--- src/rtl/sumnb_serial.sv ---
// sumnb_serial: multi-cycle adder/subtractor, DIGIT bits per clock, LSB digit first.
// Results and flags are registered and held until the next completion.
module sumnb_serial #(
    parameter int WIDTH = 8,
    parameter int DIGIT = 1
) (
    input  logic             clk,
    input  logic             rst_n,
    input  logic             start,
    input  logic             sub,
    input  logic [WIDTH-1:0] xi,
    input  logic [WIDTH-1:0] yi,
    output logic             busy,
    output logic             done,
    output logic [WIDTH-1:0] zi,
    output logic             co,
    output logic             ov
);
    localparam int N  = WIDTH / DIGIT;
    localparam int CW = (N > 1) ? $clog2(N) : 1;

    typedef enum logic [1:0] {IDLE, RUN, DONE} state_t;

    state_t           r_state, w_next;
    logic [WIDTH-1:0] r_a, r_b, r_acc, w_acc;
    logic             r_c;
    logic [CW-1:0]    r_cnt;
    logic [DIGIT:0]   w_sum;
    logic             w_last, w_cap, w_cmsb;

    assign w_sum  = {1'b0, r_a[DIGIT-1:0]} + {1'b0, r_b[DIGIT-1:0]} + {{DIGIT{1'b0}}, r_c};
    assign w_acc  = (r_acc >> DIGIT) | (WIDTH'(w_sum[DIGIT-1:0]) << (WIDTH - DIGIT));
    assign w_last = r_cnt == CW'(N - 1);
    assign w_cap  = start && (r_state != RUN);
    // carry into a bit position is recovered as a ^ b ^ sum at that position
    assign w_cmsb = r_a[DIGIT-1] ^ r_b[DIGIT-1] ^ w_sum[DIGIT-1];
    assign busy   = r_state == RUN;
    assign done   = r_state == DONE;

    always_comb begin
        w_next = w_cap ? RUN : (r_state == RUN) ? (w_last ? DONE : RUN) : IDLE;
    end

    always_ff @(posedge clk or negedge rst_n) begin
        if (!rst_n) r_state <= IDLE;
        else        r_state <= w_next;
    end

    always_ff @(posedge clk or negedge rst_n) begin
        if (!rst_n) begin
            r_a   <= '0;
            r_b   <= '0;
            r_c   <= 1'b0;
            r_acc <= '0;
            r_cnt <= '0;
            zi    <= '0;
            co    <= 1'b0;
            ov    <= 1'b0;
        end else if (w_cap) begin
            r_a   <= xi;
            r_b   <= sub ? ~yi : yi;
            r_c   <= sub;
            r_cnt <= '0;
        end else if (r_state == RUN) begin
            r_a   <= r_a >> DIGIT;
            r_b   <= r_b >> DIGIT;
            r_c   <= w_sum[DIGIT];
            r_acc <= w_acc;
            r_cnt <= r_cnt + CW'(1);
            if (w_last) begin
                zi <= w_acc;
                co <= w_sum[DIGIT];
                ov <= w_cmsb ^ w_sum[DIGIT];
            end
        end
    end
endmodule

--- config.mk ---
export PLATFORM = ihp-sg13g2
export DESIGN_NAME = sumnb_serial
export DESIGN_NICKNAME = d
export VERILOG_FILES = /design/src/rtl/sumnb_serial.sv
export SDC_FILE = /design/constraint.sdc
export NUM_CORES = 1
export LEC_CHECK = 0
export BUFFER_PORTS_ARGS = -buffer_cell sg13g2_buf_2
export CAP_MARGIN = 20
export CORE_ASPECT_RATIO = 0.75
export CORE_UTILIZATION = 31
export DETAILED_ROUTE_END_ITERATION = 6
export PLACE_DENSITY_LB_ADDON = 0.2
export SLEW_MARGIN = 20
export SYNTH_ARGS = -nofsm -noshare
export SYNTH_HDL_FRONTEND = slang
export SYNTH_SLANG_ARGS = --single-unit
--- constraint.sdc ---
create_clock -name clk -period 2.1 [get_ports clk]
set_clock_uncertainty 0.2 [all_clocks]
set_input_delay 0.42 -clock clk [delete_from_list [all_inputs] [get_ports clk]]
set_output_delay 0.42 -clock clk [all_outputs]
set_load 0.05 [all_outputs]
==> results.md, run 1 <==
- Diodes inserted: 0
- Synth area leader: dfrbpq_1
- HP Start: r_a[1]$_DFFE_PN0P_
- CTS Sinks: 39
- TNS Setup: 0 ns
- Net Sw Frac: 26.4%
- DRC Markers: 0
- Detailed Routing Iterations Pass 1: 4
- Net Count, Synth: 173
- Yosys cell types: 16
- Stages on worst setup path: 3
- Max-fanout violation count: 0
- Max_cap viols: 0
- Avg Inst Size Synth: roughly 21 µm²
- Clock power share: 11.0%
- Number of global-route vias before repair: 1,246
- Drt wl/cell: 24.9 µm
- Finished Layout Cells: between 200 and 250
- Tap cells: 0
- Post-synth top cells: 39 x dfrbpq_1, 28 x mux2_1, 19 x a21oi_1
- R2r startpoint: r_state[1]$_DFF_PN0_
- CP Max Fanout: 7
- P_sw: 0.753 mW
- Die X: 153 µm
- Die ar.: 19,000 µm²
- Crit. End Element: output port
- Maximum number of pins on one net before global-route repair: 9
- Die Y: about 120 µm
- CP Data Arrival Time: roughly 0.74 ns
- RSZ-0062 raised after global routing: false
- Seq/Total Area, Yosys: 58.5%
- Top_reg_cell synth: dfrbpq_1
- Final Worst Setup Slack: 0.744 ns
- Initial antenna violation count: 0
- Pwr Density: 771 nW/µm²
- Delay of the slowest cell on the worst path: about 0.18 ns
- Core ar.: roughly 10,000 µm²
- Final Max Slew Viols: 0
- Gp weighted congestion: ~0.50
- Vias per inst: roughly 5.7
- DP HPWL: slightly below 4000 µm
- Clk root buf: buf_4
- Clock buffer depth: 2
- Iteration-0 DRC Markers: 52
- Hold Violations, Final: 0
- H-tree levels: 3
- HP Class: flip-flop to flip-flop
- # hold bufs at CTS: 0
- Fmax achieved: 0.737 GHz
- Count leader, synth: dfrbpq_1
- Total CTS buffers: 9
- PortBufs: 31
- Worst Setup SP: r_state[1]$_DFF_PN0_
- Area delta synth->final: 13.3%
- YS warnings: 1
- Share of the synthesized area in the top cell type: 58.5%
- Startpoint types: flip-flop
- Status: completed
- Starting Density: 31.8%
- Pint: 2.10 mW
- Cts repair resizes: 0
- Gate power share: 31.9%
- Placed instance area: between 3000 and 4000 µm²
- Setup violations, final: 0
- Min cycle time layout: roughly 1.4 ns
- Crit path required time: 1.48 ns
- Total leakage power: 425 nW
- Buf+Inv Stages, Crit Path: 2
- Post-Place Cells: 191
- Reg2reg path depth: 5
- Worst-Skew Late Latency: 0.22 ns
- DP Worst Slack: between 0.7 and 0.8 ns
- Num ports: 32
- First-pass GRT wire length: between 8000 and 9000 µm
- VDD IR max: between 5 and 6 mV
- Crit-path leading delay family: buffers and inverters
- GRT Util Overall: 3.91%
- Synth area leaders: dfrbpq_1 59%, mux2_1 16%, a21oi_1 5.3%
- Worst Tran Pin Value: ~0.24 ns
- Row cnt: 23
- Cell count after synthesis: 153
- Via count: 1,145
- Final wirelength: 5010 µm
- Rel. slew slack: between 90% and 100%
- Clock-pin slew on the worst setup and hold paths: ~0.04 ns
- Final period util: 64.6%
- Final Instance Area: between 3000 and 4000 µm²
- Post-CTS Setup Inserts: 0
- Sequential share of power: 57.2%
- #FFs+latches synth: 39
- Layout Nets: 222
- Critical Path Slowest Stage Cell: dfrbpq_1
- CTS tree: done
- Grt total ovfl: 0
- Worst hold path depth: 2
- Synth Cell Area: 3260 µm²
- Routed Antenna Nets: 0
- Crit Path Category: flip-flop to output port
- Share of cells above drive strength 1: 21.4%
- Reg2Reg Setup Slack: between 0.7 and 0.8 ns
- Critical path cell sequence: nand2b_2 -> inv_8 -> buf_2
per-stage QoR:
step / utilization, % / total power [mW] / hold WS [ns]
after floorplan: - / 2.36 / 0.0605
after global placement: 34.7 / 2.55 / 0.0689
after detailed placement: 34.7 / 2.57 / 0.0702
after CTS: 36.0 / 2.89 / 0.0841
after global routing: 36.0 / 3.02 / 0.101
final: 36.0 / 2.85 / 0.0774
worst register-to-register path: cells and delay by family, from the launching register on:
family                 cells  stage delay (ns)
muxes                      1             0.20
and+or+nand+nor            2             0.39
DFF                        1             0.18
buffers and inverters      2             0.25
registers in the layout, indices dropped and copies added, names as in the netlist:
| name | count |
|---|---|
| r_b | 8 |
| r_c | 1 |
| r_acc | 7 |
| zi | 8 |
| ov | 1 |
| co | 1 |
| r_a | 8 |
| r_cnt | 3 |
| r_state | 2 |
placed cells by master (no fill, tap or decap), types with 2 or more instances in the layout:
master     n
nand3b_1   2
buf_2     31
dfrbpq_1  39
nor2b_1    9
nand2_1    9
xor2_1     2
buf_1     17
nand2b_1   2
o21ai_1    9
nor2_1    12
a21oi_1   19
buf_4      9
mux2_1    28
xnor2_1    9
worst paths after layout:
path	endpoint
setup / recovery	busy
setup reg to reg	zi[4]$_DFFE_PN0P_
min in group asynchronous	r_acc[4]$_DFFE_PN0P_
max in group asynchronous	r_a[5]$_DFFE_PN0P_
hold / removal	r_a[0]$_DFFE_PN0P_
hold reg to reg	r_a[0]$_DFFE_PN0P_
layer usage:
layer	routed length, µm	up-vias	track usage [%]
Metal1	-	647	-
Metal4	8	0	0
Metal5	0	-	0
Metal3	2140	4	5.82
Metal2	2860	494	10.4
final cells by class:
| cell class | instances | area [µm²] |
|---|---|---|
| Timing Repair Buffer | 48 | 405 |
| Inverter | 1 | 18.1 |
| Fill cell | 662 | 6570 |
| Clock inverter | 1 | 5.44 |
| Multi-Input combinational cell | 103 | 1230 |
| Clock buffer | 9 | 131 |
| Sequential cell | 39 | 1910 |
cell families (layout without fill, tap and decap cells):
group,count (synthesis),in the layout,synth area share [%]
AND/OR/NAND/NOR,36,36,9.45
AO/OA/AOI/OAI,28,28,7.78
XOR/XNOR,11,11,4.89
flip-flops,39,39,58.5
buffers and inverters,11,59,3.78
multiplexers,28,28,15.6
power groups by stage:
stage,Clock [mW],Sequential [mW],Combinational (mW)
finish,0.313,1.63,0.909
global placement,0,1.64,0.915
global route,0.358,1.67,0.997
floorplan,0,1.75,0.608
detailed placement,0,1.65,0.925
CTS,0.325,1.64,0.929
(Power assumes the default switching activity.)
==> run 2: changes to the inputs <==
==> constraint.sdc (replaced) <==
create_clock -name clk -period 1.3 [get_ports clk]
set_clock_uncertainty 0.2 [all_clocks]
set_input_delay 0.26 -clock clk [delete_from_list [all_inputs] [get_ports clk]]
set_output_delay 0.26 -clock clk [all_outputs]
set_load 0.05 [all_outputs]
==> run 2 against run 1 <==
Effect of this change:
- sequential share of layout area fell by 0.92 points
- non-clock buffer count rose by 2
- hold slack got worse by 0.059 ns
- cell area rose by 1.8%
- cell count rose by 1.0%
- register-to-register slack got worse by 0.71 ns
- via count rose by 5.4%
- die area did not move
- clock-buffer cell count did not move
- routed wire length rose by 7.4%
- sequential power rose by 61%
- total power rose by 64%
- highest routed layer unchanged
==> results.md, run 2 (synthesis gave the netlist of run 1 again) <==
- Row cnt: 23 (unchanged)
- Hold Violations, Final: 0 (unchanged)
- TNS Setup: 0 ns (unchanged)
- Via count: 1,207 (was 1,145)
- Reg2Reg Setup Slack: 0.07 ns (was 0.78 ns)
- Share of cells above drive strength 1: 24.6% (was 21.4%)
- Starting Density: 31.8% (unchanged)
- Crit path required time: 0.84 ns (was 1.48 ns)
- Reg2reg path depth: 5 (unchanged)
- Worst Tran Pin Value: 0.243 ns (was 0.236 ns)
- R2r startpoint: r_state[1]$_DFF_PN0_ (unchanged)
- HP Class: input port to flip-flop (was flip-flop to flip-flop)
- First-pass GRT wire length: 8710 µm (was 8130 µm)
- Clk root buf: buf_4 (unchanged)
- Setup violations, final: 0 (unchanged)
- Status: completed (unchanged)
- Total CTS buffers: 9 (unchanged)
- Max_cap viols: 0 (unchanged)
- DP HPWL: 4050 µm (was 3910 µm)
- Vias per inst: 5.95 (was 5.70)
- Min cycle time layout: around 1.2 ns
- CTS Sinks: 39 (unchanged)
- Cts repair resizes: 0 (unchanged)
- Tot Pwr: 4.67 mW (was 2.85 mW)
- Reg2reg end: zi[0]$_DFFE_PN0P_ (was zi[4]$_DFFE_PN0P_)
- HP Start: xi[7] (was r_a[1]$_DFFE_PN0P_)
- Num ports: 32 (unchanged)
- Core ar.: 10,300 µm² (unchanged)
- Leading cell types in the layout, fill and taps excluded: 39 x dfrbpq_1, 34 x buf_2, 28 x mux2_1, 19 x a21oi_1 (was 39 x dfrbpq_1, 31 x buf_2, 28 x mux2_1, 19 x a21oi_1, 17 x buf_1)
- Rel. slew slack: 90.3% (was 90.6%)
- Tap cells: 0 (unchanged)
- Post-CTS Setup Inserts: 0 (unchanged)
- Die ar.: 19,000 µm² (unchanged)
- Die Y: 124 µm (unchanged)
- DRC Markers: 0 (unchanged)
- Clock-pin slew on the worst setup and hold paths: 0.04 ns (about the same)
- CP Max Fanout: 8 (was 7)
- CP Data Arrival Time: 0.77 ns (was 0.74 ns)
- Metal2 wire length: 3020 µm (was 2860 µm)
- Diodes inserted: 0 (unchanged)
- Biggest regs: r_a (8), r_b (8), zi (8) (unchanged)
- Gp weighted congestion: 0.497 (was 0.499)
- Startpoint types: flip-flop (unchanged)
- # hold bufs at CTS: 0 (unchanged)
- CTS tree: done (unchanged)
- Number of global-route vias before repair: 1,327 (was 1,246)
- RSZ-0062 raised after global routing: false (unchanged)
- Initial antenna violation count: 0 (unchanged)
- Grt total ovfl: 0 (unchanged)
- Most common cell after layout, fill and taps aside: dfrbpq_1 (unchanged)
- Area delta synth->final: 15.4% (was 13.3%)
- WHS Endpoint: r_a[7]$_DFFE_PN0P_ (was r_a[0]$_DFFE_PN0P_)
- Pwr Density: 1240 nW/µm² (was 771 nW/µm²)
- Max-fanout violation count: 0 (unchanged)
- Routed Metal4 length: 31 µm (was 8 µm)
- Worst-Skew Late Latency: 0.23 ns (was 0.22 ns)
- Drt wl/cell: 26.5 µm (was 24.9 µm)
- Final wirelength: 5380 µm (was 5010 µm)
- PortBufs: 31 (unchanged)
- H-tree levels: 3 (unchanged)
- Metal3 wire len: 2330 µm (was 2140 µm)
- Die X: 153 µm (unchanged)
- Maximum number of pins on one net before global-route repair: 9 (unchanged)
- Iteration-0 DRC Markers: 64 (was 52)
- Crit Path Category: flip-flop to output port (unchanged)
- Routed Antenna Nets: 0 (unchanged)
- Final period util: 94.7%
- Detailed Routing Iterations Pass 1: 4 (unchanged)
- Total leakage power: 425 nW (about the same)
- Crit. End Element: output port (unchanged)
- VDD IR max: 7.02 mV (was 5.44 mV)
- Final Max Slew Viols: 0 (unchanged)
- GRT Util Overall: 4.25% (was 3.91%)
- Layout Nets: 224 (was 222)
- Worst hold path depth: 3 (was 2)
- Clock buffer depth: 2 (unchanged)
- Fmax achieved: 0.813 GHz
run 2: changes by cell type in the layout (fill, tap and decap cells not counted):
cell | previous run | this run
buf_1 | 17 | 12
buf_4 | 9 | 11
buf_8 | 0 | 2
buf_2 | 31 | 34
run 2: final cells by class:
class,count,area [µm²]
Clock buffer,9,131
Clock inverter,1,5.44
Fill cell,650,6500
Inverter,1,18.1
Multi-Input combinational cell,103,1230
Sequential cell,39,1910
Timing Repair Buffer,50,472
run 2: worst max path at each step:
stage	slack [ns]	depth (start not counted)	start	end
3_5_place_dp	0.08	5	r_state[1]$_DFF_PN0_	zi[1]$_DFFE_PN0P_
6_report	0.07	3	r_state[1]$_DFF_PN0_	busy
4_1_cts	0.03	3	r_state[1]$_DFF_PN0_	busy
3_3_place_gp	0.11	5	r_state[1]$_DFF_PN0_	zi[1]$_DFFE_PN0P_
2_1_floorplan	0.15	6	r_state[1]$_DFF_PN0_	co$_DFFE_PN0P_
5_1_grt	0.01	3	r_state[1]$_DFF_PN0_	busy
run 2: per-stage QoR:
step	util (%)	cells	area [µm²]	hold WS (ns)	setup WS [ns]
global route	36.7	203	3770	0.00587	0.0122
detailed placement	35.3	193	3630	0.0740	0.0771
CTS	36.6	203	3760	0.00802	0.0314
finish	36.7	203	3770	0.0180	0.0694
floorplan	-	153	3260	0.0605	0.146
global placement	35.3	193	3630	0.0683	0.105
run 2: worst max-delay path, cell delays in order (launching register included):
cell	delay, ns
dfrbpq_1	0.18
nand2b_2	0.17
inv_8	0.06
buf_4	0.13
run 2: per-layer routing:
layer	vias to the layer above	track usage, %	part of all wire [%]
Metal5	-	0	0
Metal4	0	0	0.58
Metal3	9	6.51	43
Metal2	547	11.0	56
Metal1	651	-	-
run 2: power by group:
| part | total [mW] | internal, mW | switching, mW |
|---|---|---|---|
| registers | 2.63 | 2.41 | 0.221 |
| logic | 1.51 | 0.745 | 0.768 |
| clock network | 0.524 | 0.256 | 0.268 |
==> run 3: changes to the inputs <==
==> constraint.sdc (replaced) <==
create_clock -name clk -period 1.3 [get_ports clk]
set_clock_uncertainty 0.2 [all_clocks]
set_input_delay 0.26 -clock clk [delete_from_list [all_inputs] [get_ports clk]]
set_output_delay 0.26 -clock clk [all_outputs]
set_load 0.005 [all_outputs]
==> run 3 against run 2 <==
Effect of this change:
- via count fell by 0.75%
- die area did not move
- core utilization rose by 0.48 points
- flip-flop and latch count did not move
- register-to-register slack improved by 0.02 ns
- sequential share of layout area fell by 0.65 points
- non-clock buffer count rose by 6
- sequential power barely moved
- combinational power fell by 16%
- cell count rose by 3.0%
- clock-buffer cell count did not move
==> results.md, run 3 (synthesis gave the netlist of run 1 again) <==
- Status: completed (unchanged)
- Footprint of the multi-input gates: 1230 µm² (unchanged)
- Crit Path Category: flip-flop to output port (unchanged)
- Num ports: 32 (unchanged)
- Rel. slew slack: 90.2% (was 90.3%)
- Metal3 wire len: 2170 µm (was 2330 µm)
- Net Sw Frac: 22.0% (was 26.9%)
- Total leakage power: 421 nW (was 425 nW)
- Leading cell types in the layout, fill and taps excluded: 39 x dfrbpq_1, 36 x buf_2, 28 x mux2_1, 19 x a21oi_1, 17 x buf_1 (was 39 x dfrbpq_1, 34 x buf_2, 28 x mux2_1, 19 x a21oi_1)
- Fmax achieved: 0.828 GHz (was 0.813 GHz)
- Worst Tran Pin Value: 0.245 ns (was 0.243 ns)
- Final hold slack: 0.0162 ns (was 0.0180 ns)
- Routed Metal4 length: 54 µm (was 31 µm)
- Vias per inst: 5.73 (was 5.95)
- Max_cap viols: 0 (unchanged)
- Area delta synth->final: 16.9% (was 15.4%)
- CP Max Fanout: 8 (unchanged)
- Startpoint types: flip-flop (unchanged)
- Die Y: 124 µm (unchanged)
- Initial antenna violation count: 0 (unchanged)
- Gate power share: 28.8% (was 32.4%)
- Detailed Routing Iterations Pass 1: 4 (unchanged)
- H-tree levels: 3 (unchanged)
- CTS tree: done (unchanged)
- Clock power share: 11.5% (was 11.2%)
- Total CTS buffers: 9 (unchanged)
- Routed Antenna Nets: 0 (unchanged)
- RSZ-0062 raised after global routing: false (unchanged)
- FF+latch area: 1910 µm² (unchanged)
- Pwr Density: 1160 nW/µm² (was 1240 nW/µm²)
- Pint: 3.44 mW (was 3.41 mW)
- Clock buffer depth: 2 (unchanged)
- Placed instance area: 3660 µm² (was 3630 µm²)
- # hold bufs at CTS: 0 (unchanged)
- Crit. End Element: output port (unchanged)
- Final wirelength: 5340 µm (was 5380 µm)
- Starting Density: 31.8% (unchanged)
- Min cycle time layout: 1.21 ns (was 1.23 ns)
- VDD IR max: 16.2 mV (was 7.02 mV)
- Setup violations, final: 0 (unchanged)
- Tap cells: 0 (unchanged)
- Die ar.: 19,000 µm² (unchanged)
- Crit path required time: 0.84 ns (about the same)
- Sequential share of power: 59.7% (was 56.4%)
- Metal2 wire length: 3120 µm (was 3020 µm)
- Fill count: 661 (was 650)
- CTS Sinks: 39 (unchanged)
- Maximum number of pins on one net before global-route repair: 9 (unchanged)
- Clock-pin slew on the worst setup and hold paths: 0.04 ns (about the same)
- Final period util: 92.9% (was 94.7%)
- Final Worst Setup Slack: 0.0918 ns (was 0.0694 ns)
- Row cnt: 23 (unchanged)
- Die X: 153 µm (unchanged)
- DRC Markers: 0 (unchanged)
- Final Instance Area: 3820 µm² (was 3770 µm²)
- Grt total ovfl: 0 (unchanged)
- Share of cells above drive strength 1: 24.4% (was 24.6%)
- Clk root buf: buf_4 (unchanged)
- TNS Setup: 0 ns (unchanged)
- GRT Util Overall: 4.12% (was 4.25%)
- Gp weighted congestion: 0.497 (about the same)
- Tot Pwr: 4.42 mW (was 4.67 mW)
- Max-fanout violation count: 0 (unchanged)
- DP Worst Slack: 0.0952 ns (was 0.0771 ns)
- PortBufs: 31 (unchanged)
- HP Class: input port to flip-flop (unchanged)
- Iteration-0 DRC Markers: 48 (was 64)
- Layout Nets: 230 (was 224)
- Drt wl/cell: 25.6 µm (was 26.5 µm)
- Core ar.: 10,300 µm² (unchanged)
- Number of global-route vias before repair: 1,312 (was 1,327)
- Via count: 1,198 (was 1,207)
- CP Data Arrival Time: 0.75 ns (was 0.77 ns)
- DP HPWL: 4140 µm (was 4050 µm)
- First-pass GRT wire length: 8480 µm (was 8710 µm)
- Hold Violations, Final: 0 (unchanged)
- Biggest regs: r_a (8), r_b (8), zi (8) (unchanged)
- Reg2Reg Setup Slack: 0.09 ns (was 0.07 ns)
- Final Max Slew Viols: 0 (unchanged)
- Worst-Skew Late Latency: 0.22 ns (was 0.23 ns)
- Diodes inserted: 0 (unchanged)
- Most common cell after layout, fill and taps aside: dfrbpq_1 (unchanged)
- P_sw: 0.973 mW (was 1.26 mW)
[run 3: final timing paths]
check | from | to | depth (start not counted)
setup / recovery | r_state[1]$_DFF_PN0_ | busy | 4
hold / removal | xi[7] | r_a[7]$_DFFE_PN0P_ | 3
setup reg to reg | r_state[1]$_DFF_PN0_ | zi[3]$_DFFE_PN0P_ | 5
hold reg to reg | r_a[2]$_DFFE_PN0P_ | r_a[1]$_DFFE_PN0P_ | 2
max in group asynchronous | rst_n | r_b[4]$_DFFE_PN0P_ | 2
min in group asynchronous | rst_n | r_cnt[2]$_DFFE_PN0P_ | 2
[run 3: worst max-delay path, stage by stage, from the launching register on]
cell	delay, ns
dfrbpq_1	0.18
nand2b_2	0.15
inv_8	0.04
buf_8	0.08
buf_2	0.07
[run 3: per-stage QoR]
stage,cells,utilization [%]
6_report,209,37.2
4_1_cts,209,37.0
5_1_grt,209,37.2
3_3_place_gp,198,35.6
3_5_place_dp,198,35.6
2_1_floorplan,153,-
[run 3: repair_timing]
item | in CTS | in global routing
resized for setup | 1 | 2
pin swaps | 0 | 0
endpoints found under the setup margin | 1 | 1
setup buffers | 1 | 0
[run 3: layout make-up]
cell class                 count  area share [%]
clock inverter                 1           0.143
timing repair buffer          56            13.6
clock buffer                   9            3.42
multi-input combinational    103            32.2
sequential                    39            50.1
inverter                       1           0.476
[run 3: power by group through the flow]
| stage | sequential (mW) | clock, mW | combinational (mW) |
|---|---|---|---|
| 3_3_place_gp | 2.65 | 0 | 1.20 |
| 4_1_cts | 2.65 | 0.527 | 1.26 |
| 2_1_floorplan | 2.59 | 0 | 0.946 |
| 6_report | 2.64 | 0.506 | 1.27 |
| 5_1_grt | 2.70 | 0.574 | 1.40 |
| 3_5_place_dp | 2.66 | 0 | 1.24 |
[run 3: routing by layer]
metal   part of all wire, %  up-vias  global-route usage [%]
Metal1                    -      663                       -
Metal2                   58      516                    10.8
Metal3                   41       17                    6.22
Metal4                  1.0        2                       0
Metal5                0.056        -                       0
